### src/rtl/ic_pkg.sv
// Shared types and constants for the interrupt-controller link.
package ic_pkg;
  localparam int IC_NUM_IRQ = 8;
  localparam int IC_ID_W    = 3;
  typedef enum logic [1:0] {
    IDLE,
    SERVICE,
    ACK,
    RELEASE
  } ic_resp_state_e;
endpackage

### src/rtl/ic_svc_timer.sv
// Loadable down-counter; done flags the last counted cycle.
module ic_svc_timer #(
  parameter int W = 8
) (
  input  logic         clk,
  input  logic         rstn,
  input  logic         load,
  input  logic         en,
  input  logic [W-1:0] load_val,
  output logic         done
);
  logic [W-1:0] cnt_d, cnt_q;

  always_comb begin
    cnt_d = cnt_q;
    if (load) begin
      cnt_d = load_val;
    end else if (en && cnt_q != '0) begin
      cnt_d = cnt_q - 1'b1;
    end
  end

  always_ff @(posedge clk or negedge rstn) begin
    if (!rstn) cnt_q <= '0;
    else       cnt_q <= cnt_d;
  end

  assign done = (cnt_q == W'(1));
endmodule

### src/rtl/ic_irq_responder.sv
// Processor-side interrupt responder with programmable service length.
// Optional ack/spurious statistics when IC_RESP_STATS_EN is defined.
module ic_irq_responder
  import ic_pkg::*;
#(
  parameter int NUM_IRQ      = IC_NUM_IRQ,
  parameter int ID_W         = IC_ID_W,
  parameter int LEN_W        = 8,
  parameter int GUARD_CYCLES = 1,
  parameter int CNT_W        = 16
) (
  input  logic             clk,
  input  logic             rstn,
  input  logic             irq_out,
  input  logic [ID_W-1:0]  irq_id,
  input  logic             cpu_ie,
  input  logic [LEN_W-1:0] svc_len,
  output logic             ack,
  output logic             busy,
  output logic [ID_W-1:0]  active_id,
  output logic             spurious,
  input  logic [ID_W-1:0]  stat_sel,
  output logic [CNT_W-1:0] stat_count,
  output logic [CNT_W-1:0] stat_spur
);
  localparam int G_W = $clog2(GUARD_CYCLES + 1);

  ic_resp_state_e state_d, state_q;
  logic ack_d, ack_q;
  logic busy_d, busy_q;
  logic spur_d, spur_q;
  logic [ID_W-1:0] id_d, id_q;
  logic svc_load, svc_en, svc_done;
  logic grd_load, grd_en, grd_done;
  logic ack_evt, spur_evt;
  logic [LEN_W-1:0] svc_ld;

  assign svc_ld = (svc_len == '0) ? LEN_W'(1) : svc_len;

  ic_svc_timer #(.W(LEN_W)) u_svc (
    .clk      (clk),
    .rstn     (rstn),
    .load     (svc_load),
    .en       (svc_en),
    .load_val (svc_ld),
    .done     (svc_done)
  );

  ic_svc_timer #(.W(G_W)) u_grd (
    .clk      (clk),
    .rstn     (rstn),
    .load     (grd_load),
    .en       (grd_en),
    .load_val (G_W'(GUARD_CYCLES)),
    .done     (grd_done)
  );

  always_comb begin
    state_d  = state_q;
    ack_d    = 1'b0;
    busy_d   = busy_q;
    spur_d   = 1'b0;
    id_d     = id_q;
    svc_load = 1'b0;
    svc_en   = 1'b0;
    grd_load = 1'b0;
    grd_en   = 1'b0;
    ack_evt  = 1'b0;
    spur_evt = 1'b0;
    unique case (state_q)
      IDLE: begin
        busy_d = 1'b0;
        if (irq_out && cpu_ie) begin
          state_d  = SERVICE;
          id_d     = irq_id;
          busy_d   = 1'b1;
          svc_load = 1'b1;
        end
      end
      SERVICE: begin
        svc_en = 1'b1;
        busy_d = 1'b1;
        // withdrawal wins over completion on the final count
        if (!irq_out) begin
          state_d  = RELEASE;
          spur_d   = 1'b1;
          spur_evt = 1'b1;
          busy_d   = 1'b0;
          grd_load = 1'b1;
        end else if (svc_done) begin
          state_d = ACK;
          ack_d   = 1'b1;
        end
      end
      ACK: begin
        state_d  = RELEASE;
        busy_d   = 1'b0;
        ack_evt  = 1'b1;
        grd_load = 1'b1;
      end
      RELEASE: begin
        busy_d = 1'b0;
        grd_en = 1'b1;
        if (grd_done) state_d = IDLE;
      end
      default: state_d = IDLE;
    endcase
  end

  always_ff @(posedge clk or negedge rstn) begin
    if (!rstn) begin
      state_q <= IDLE;
      ack_q   <= 1'b0;
      busy_q  <= 1'b0;
      spur_q  <= 1'b0;
      id_q    <= '0;
    end else begin
      state_q <= state_d;
      ack_q   <= ack_d;
      busy_q  <= busy_d;
      spur_q  <= spur_d;
      id_q    <= id_d;
    end
  end

  assign ack       = ack_q;
  assign busy      = busy_q;
  assign spurious  = spur_q;
  assign active_id = id_q;

`ifdef IC_RESP_STATS_EN
  logic [CNT_W-1:0] acks_d [NUM_IRQ];
  logic [CNT_W-1:0] acks_q [NUM_IRQ];
  logic [CNT_W-1:0] spc_d, spc_q;
  logic [CNT_W-1:0] stat_d, stat_q;

  // counts land as the ack cycle ends, so a reset inside it records nothing
  always_comb begin
    acks_d = acks_q;
    spc_d  = spc_q;
    stat_d = acks_q[stat_sel];
    if (ack_evt && acks_q[id_q] != '1)
      acks_d[id_q] = acks_q[id_q] + 1'b1;
    if (spur_evt && spc_q != '1)
      spc_d = spc_q + 1'b1;
  end

  always_ff @(posedge clk or negedge rstn) begin
    if (!rstn) begin
      for (int i = 0; i < NUM_IRQ; i++) acks_q[i] <= '0;
      spc_q  <= '0;
      stat_q <= '0;
    end else begin
      acks_q <= acks_d;
      spc_q  <= spc_d;
      stat_q <= stat_d;
    end
  end

  assign stat_count = stat_q;
  assign stat_spur  = spc_q;
`else
  localparam int unused_num = NUM_IRQ;
  logic unused_stat;
  assign unused_stat = ^{stat_sel, ack_evt, spur_evt};
  assign stat_count  = '0;
  assign stat_spur   = '0;
`endif
endmodule

### config.mk
export PLATFORM = asap7
export DESIGN_NAME = ic_irq_responder
export DESIGN_NICKNAME = d
export VERILOG_FILES = /design/src/rtl/ic_pkg.sv /design/src/rtl/ic_svc_timer.sv /design/src/rtl/ic_irq_responder.sv
export SDC_FILE = /design/constraint.sdc
export NUM_CORES = 1
export LEC_CHECK = 0
export BUFFER_PORTS_ARGS = -buffer_cell BUFx2_ASAP7_75t_R
export CAP_MARGIN = 15
export CORE_MARGIN = 1
export CORE_UTILIZATION = 40
export CORNER = BC
export CTS_BUF_LIST = BUFx8_ASAP7_75t_R BUFx16f_ASAP7_75t_R
export CTS_CLUSTER_DIAMETER = 5
export CTS_CLUSTER_SIZE = 30
export DETAILED_ROUTE_END_ITERATION = 8
export PLACE_DENSITY = 0.71
export SYNTH_ARGS = -nofsm -noshare
export SYNTH_HDL_FRONTEND = slang
export SYNTH_SLANG_ARGS = --single-unit
### constraint.sdc
# times in ps, capacitances in fF
create_clock -name clk -period 200 [get_ports clk]
set_input_delay 10 -clock clk [delete_from_list [all_inputs] [get_ports clk]]
set_output_delay 10 -clock clk [all_outputs]
set_load 1 [all_outputs]
==> impl_metrics.env, run 1 <==
export IMPL_ir_drop_uv=9480
export IMPL_path_clk_slew_ps=12
export IMPL_gp_congestion=0.487
export IMPL_synth_main_ff_cell="DFFASRHQNx1"
export IMPL_crit_arrival_ps=195
export IMPL_synth_xor_area_share_pct=1.03
export IMPL_via_count=1197
export IMPL_wl_um=325
export IMPL_slowest_delay_ps=54
export IMPL_wl_per_cell_um=1.40
export IMPL_outcome="finished, final reports clean"
export IMPL_postRouteAntennaNets=0
export IMPL_finalHoldViolations=0
export IMPL_path_buf_inv=1
export IMPL_maxSlewViolCount=0
export IMPL_leakage_nw=9.49
export IMPL_drive_gt1_share_pct=31.7
export IMPL_synth_compound_area_share_pct=17.8
export IMPL_syn_area_um2=17.0
export IMPL_htree_levels=1
export IMPL_skew_ps=1.72
export IMPL_io_buffer_count=20
export IMPL_die_y_um=8.53
export IMPL_worstSkewPairLatency_ps=34
export IMPL_crit_chain="AND4x1 > BUFx3 > OR2x2 > OAI22x1 > NOR3x1"
export IMPL_max_cap_violations=0
export IMPL_cts_tree="built"
export IMPL_n_antenna_cell=0
export IMPL_ys_ff_latch=17
export IMPL_vias_per_cell=5.16
export IMPL_grt_pass1_vias=1207
export IMPL_layout_commonest_cell="TIELOx1"
export IMPL_synthSimpleGateAreaFrac_pct=21.5
export IMPL_area_growth_pct=22.3
export IMPL_grt_pass1_wl_um=514
export IMPL_first_iter_violations=6
export IMPL_rsz0062_at_grt="no"
export IMPL_fin_crit_sh_pct=86.8
export IMPL_min_period_ps=174
export IMPL_synthAdderAreaFrac_pct=0
export IMPL_max_freq_mhz=5760
export IMPL_cts_buffer_depth=2
export IMPL_dr_pass1_iters=2
export IMPL_ys_warn_count=1
export IMPL_track_usage_pct=5.84
export IMPL_syn_inst=137
export IMPL_cts_made_buffers=3
export IMPL_synth_comb_area_leader="simple AND/OR/NAND/NOR gates"
export IMPL_finalNetCount=205
export IMPL_fin_cells=232
export IMPL_start_util_pct=42.4
export IMPL_finalSetupViolations=0
export IMPL_rows=23
export IMPL_place_hpwl_um=265
export IMPL_cts_root_buf="BUFx8"
export IMPL_overflow=0
export IMPL_worstMarginPinSlew_ps=55.2
export IMPL_fp_dieW_um=8.53
export IMPL_syn_mean_instance_area_um2=0.124
export IMPL_crit_path_start_kind="register"
export IMPL_end_kind="register"
export IMPL_die_area_um2=72.7
export IMPL_slowest_stage="DFFASRHQNx1"
export IMPL_cts_sinks=17
export IMPL_grt_max_degree=18
export IMPL_p_per_area_nw_per_um2=36500
export IMPL_post_place_cells=222
export IMPL_tns_ps=0
export IMPL_async_reset_ff_share_pct=100
export IMPL_cp_data_required_time_ps=221
export IMPL_pin_count=56
export IMPL_crit_type="register to register"
export IMPL_crit_fanout=11
export IMPL_hp_class="input port to register"
export IMPL_path_delay_family="simple AND/OR/NAND/NOR gates"
export IMPL_drc=0
export IMPL_core_area_um2=40.2
export IMPL_slew_limit_headroom_pct=82.7
export IMPL_ys_seq_area_share_pct=37.8
export IMPL_yosysUniqueCellTypes=29
export IMPL_final_cell_mix="TIELOx1, BUFx2, INVx1"
## logic make-up (layout without fill, tap and decap cells)
logic type      count (synthesis)  in the layout
compound gates                 25             25
buf+inv                        55             57
flops                          17             17
other cells                     2             49
simple gates                   37             37
xor+xnor                        1              1
## path summary, 6_finish.rpt
kind / startpoint / end / slack (ps) / depth (start not counted)
worst min-delay path: irq_id[1] / active_id[1] / 0.4 / 3
worst max-delay path: state_q[0] / u_svc.cnt_q[5] / 26 / 5
min in group asynchronous: rstn / state_q[0] / 6 / 3
worst min register to register: u_svc.cnt_q[7] / u_svc.cnt_q[7] / 46 / 2
max in group asynchronous: rstn / ack / 182 / 3
worst max register to register: state_q[0] / u_svc.cnt_q[5] / 26 / 5
## repair_timing
item / 4_1_cts / 5_1_grt
resized for setup: 0 / 0
setup buffers: 0 / 0
endpoints found under the hold margin: 21 / 0
hold buffers: 6 / 0
## power breakdown
| part | leakage, nW | switching (mW) | total (mW) | internal (mW) |
|---|---|---|---|---|
| sequential | 1.94 | 0.0445 | 0.255 | 0.211 |
| combinational | 7.06 | 0.199 | 0.392 | 0.193 |
| clock | 0.489 | 0.0449 | 0.114 | 0.0696 |
## final cells by class
cell class                      instances  area (um2)
Tie cell                               49        2.14
Sequential cell                        17        6.44
Clock inverter                          1      0.0583
Clock buffer                            3       0.525
Fill cell                             224        19.4
Multi-Input combinational cell         63        6.87
Inverter                               18       0.787
Tap cell                               46        1.34
Timing Repair Buffer                   35        2.68
## cell usage after synthesis (2+ instances only)
master / n / share of area, %
DFFASRHQNx1: 17 / 38
OR3x1: 3 / 1.5
OAI21x1: 2 / 1.4
OA211x2: 2 / 1.4
AND4x2: 4 / 2.7
AND4x1: 2 / 1.2
BUFx6f: 2 / 1.7
OR4x1: 2 / 1.2
OR2x2: 2 / 1.0
NOR3x1: 2 / 1.9
OAI22x1: 3 / 2.6
AO21x1: 8 / 4.1
AOI21x1: 5 / 3.4
AND3x1: 6 / 3.1
NOR2x1: 3 / 1.5
BUFx2: 34 / 15
AND2x2: 10 / 5.1
INVx1: 18 / 4.6
AOI211x1: 2 / 2.1
## tightest hold or removal path, stage by stage
cell and delay (ps):
BUFx2 10, AND2x2 13, AO21x1 12
## layer usage
| metal | share of wire, % | GRT usage (%) | wire (um) | vias up |
|---|---|---|---|---|
| M1 | - | - | - | 468 |
| M2 | 32 | 11.2 | 104 | 617 |
| M3 | 47 | 11.4 | 154 | 84 |
| M4 | 13 | 3.49 | 41 | 28 |
| M5 | 7.7 | 2.79 | 25 | 0 |
| M6 | 0 | 0 | 0 | 0 |
| M7 | 0 | 0 | 0 | - |
## flip-flops by register name, indices dropped and copies added, names as in the netlist
signal,count
u_svc.cnt_q,8
active_id,3
ack,1
state_q,2
busy,1
spurious,1
u_grd.done,1
## stage by stage
stage / util, % / hold slack (ps) / total power [mW] / instance area, um2 / setup slack (ps)
after floorplan: - / -6.90 / 0.585 / 19.1 / 14.2
after global placement: 49.3 / 17.6 / 0.639 / 19.8 / 29.8
after detailed placement: 49.3 / 17.8 / 0.647 / 19.8 / 28.3
after CTS: 51.8 / 0.634 / 0.763 / 20.8 / 26.9
after global routing: 51.8 / 0.883 / 0.790 / 20.8 / 21.0
final: 51.8 / 0.409 / 0.762 / 20.8 / 26.3
Power figures use the tool's default switching activity.
==> inputs of run 2 (changes only) <==
--- a/config.mk
+++ b/config.mk
@@ -9,5 +9,5 @@
 export CAP_MARGIN = 15
 export CORE_MARGIN = 1
-export CORE_UTILIZATION = 40
+export CORE_UTILIZATION = 44
 export CORNER = BC
 export CTS_BUF_LIST = BUFx8_ASAP7_75t_R BUFx16f_ASAP7_75t_R
@@ -15,5 +15,5 @@
 export CTS_CLUSTER_SIZE = 30
 export DETAILED_ROUTE_END_ITERATION = 8
-export PLACE_DENSITY = 0.71
+export PLACE_DENSITY = 0.76
 export SYNTH_ARGS = -nofsm -noshare
 export SYNTH_HDL_FRONTEND = slang
==> constraint.sdc (replaced) <==
# times in ps, capacitances in fF
create_clock -name clk -period 200 [get_ports clk]
set_input_delay 40 -clock clk [delete_from_list [all_inputs] [get_ports clk]]
set_output_delay 40 -clock clk [all_outputs]
set_load 1 [all_outputs]
==> impl_metrics.env, run 2 (same netlist as run 1, synthesis figures left out) <==
export IMPL_place_hpwl_um=257
export IMPL_gp_congestion=0.527
export IMPL_crit_fanout=9
export IMPL_grt_max_degree=18
export IMPL_finalSetupViolations=0
export IMPL_hp_class="input port to async pin"
export IMPL_drc=0
export IMPL_n_antenna_cell=0
export IMPL_rows=22
export IMPL_first_iter_violations=8
export IMPL_wl_um=311
export IMPL_worstMarginPinSlew_ps=54.8
export IMPL_m2Wirelength_um=104
export IMPL_min_period_ps=178
export IMPL_leakage_nw=9.43
export IMPL_vias_per_cell=5.41
export IMPL_fp_dieW_um=8.22
export IMPL_largest_register="u_svc.cnt_q"
export IMPL_finalHoldViolations=0
export IMPL_cts_setup_buffers=0
export IMPL_dr_wl_m3_um=150
export IMPL_slew_limit_headroom_pct=82.9
export IMPL_via_count=1222
export IMPL_maxSlewViolCount=0
export IMPL_cts_root_buf="BUFx8"
export IMPL_max_cap_violations=0
export IMPL_ctsResizeCount=0
export IMPL_drive_gt1_share_pct=29.7
export IMPL_path_clk_slew_ps=11
export IMPL_wl_per_cell_um=1.38
export IMPL_grt_pass1_wl_um=526
export IMPL_cts_made_buffers=3
export IMPL_area_growth_pct=20.4
export IMPL_ir_drop_uv=7650
export IMPL_fin_crit_sh_pct=89.0
export IMPL_die_y_um=8.22
export IMPL_die_area_um2=67.6
export IMPL_slowest_delay_ps=52
export IMPL_p_total_mw=0.764
export IMPL_finalNetCount=201
export IMPL_dr_pass1_iters=3
export IMPL_core_area_um2=36.6
export IMPL_crit_chain="AND4x1 > BUFx3 > OR2x2 > OAI22x1 > NOR3x1"
export IMPL_grt_pass1_vias=1235
export IMPL_rr_startpoint="state_q[1]"
export IMPL_cp_data_required_time_ps=220
export IMPL_crit_arrival_ps=198
export IMPL_pin_count=56
export IMPL_cp_startpoint="state_q[1]"
export IMPL_largest_register_ffs=8
export IMPL_ctsHoldBuffers=0
export IMPL_cts_sinks=17
export IMPL_p_per_area_nw_per_um2=37200
export IMPL_crit_type="register to register"
export IMPL_fillers=210
export IMPL_rsz0062_at_grt="no"
export IMPL_final_cell_mix="TIELOx1, BUFx2, INVx1"
export IMPL_holdWs_ps=12.6
export IMPL_track_usage_pct=6.14
export IMPL_tns_ps=0
export IMPL_slowest_stage="DFFASRHQNx1"
export IMPL_skew_ps=1.24
export IMPL_reg2regPathDepth=5
export IMPL_crit_path_start_kind="register"
export IMPL_htree_levels=1
export IMPL_worstSkewPairLatency_ps=33
export IMPL_layout_commonest_cell="TIELOx1"
export IMPL_wl_m4_um=33
export IMPL_outcome="finished, final reports clean"
export IMPL_start_util_pct=46.6
export IMPL_io_buffer_count=20
export IMPL_postRouteAntennaNets=0
export IMPL_overflow=0
export IMPL_max_freq_mhz=5620
export IMPL_cts_buffer_depth=2
export IMPL_end_kind="register"
export IMPL_cts_tree="built"
-- run 2: worst max-delay path: cells and delay by family (launching register included) --
kind / cells / cell delay [ps]
buf+inv: 1 / 26
flops: 1 / 52
compound gates: 1 / 10
simple gates: 3 / 73
-- run 2: worst paths after layout --
kind | end | slack (ps)
setup / recovery | u_svc.cnt_q[5] | 22
hold / removal | u_svc.cnt_q[3] | 13
setup reg to reg | u_svc.cnt_q[5] | 22
hold reg to reg | u_svc.cnt_q[7] | 46
max in group asynchronous | u_svc.cnt_q[7] | 177
min in group clk | u_svc.cnt_q[7] | 19
-- run 2: final cells by class --
| cell class | count | area, um2 | area share (%) |
|---|---|---|---|
| inverter | 18 | 0.787 | 3.84 |
| tie | 49 | 2.14 | 10.4 |
| sequential | 17 | 6.44 | 31.4 |
| clock buffer | 3 | 0.525 | 2.56 |
| multi-input combinational | 63 | 6.87 | 33.5 |
| clock inverter | 1 | 0.0437 | 0.213 |
| timing repair buffer | 31 | 2.42 | 11.8 |
| tap | 44 | 1.28 | 6.25 |
-- run 2: metal layers --
metal  global-route usage, %  share of wire, %
M7                         0                 0
M6                         0                 0
M5                      3.09               7.1
M4                      2.70                11
M3                      12.7                48
M2                      11.7                33
-- run 2: power by group --
part	internal, mW	switching, mW
Clock	0.0691	0.0428
Combinational	0.196	0.206
Sequential	0.211	0.0398
Total	0.476	0.288
-- run 2: per-stage QoR --
step                      util (%)  worst slack (ps)  instances  instance area (um2)
after floorplan                  -              14.2        184                 19.1
after global placement        54.5              22.8        222                 19.9
after detailed placement      54.5              21.8        222                 19.9
after CTS                     56.1              23.3        226                 20.5
after global routing          56.1              16.4        226                 20.5
final                         56.1              22.1        226                 20.5
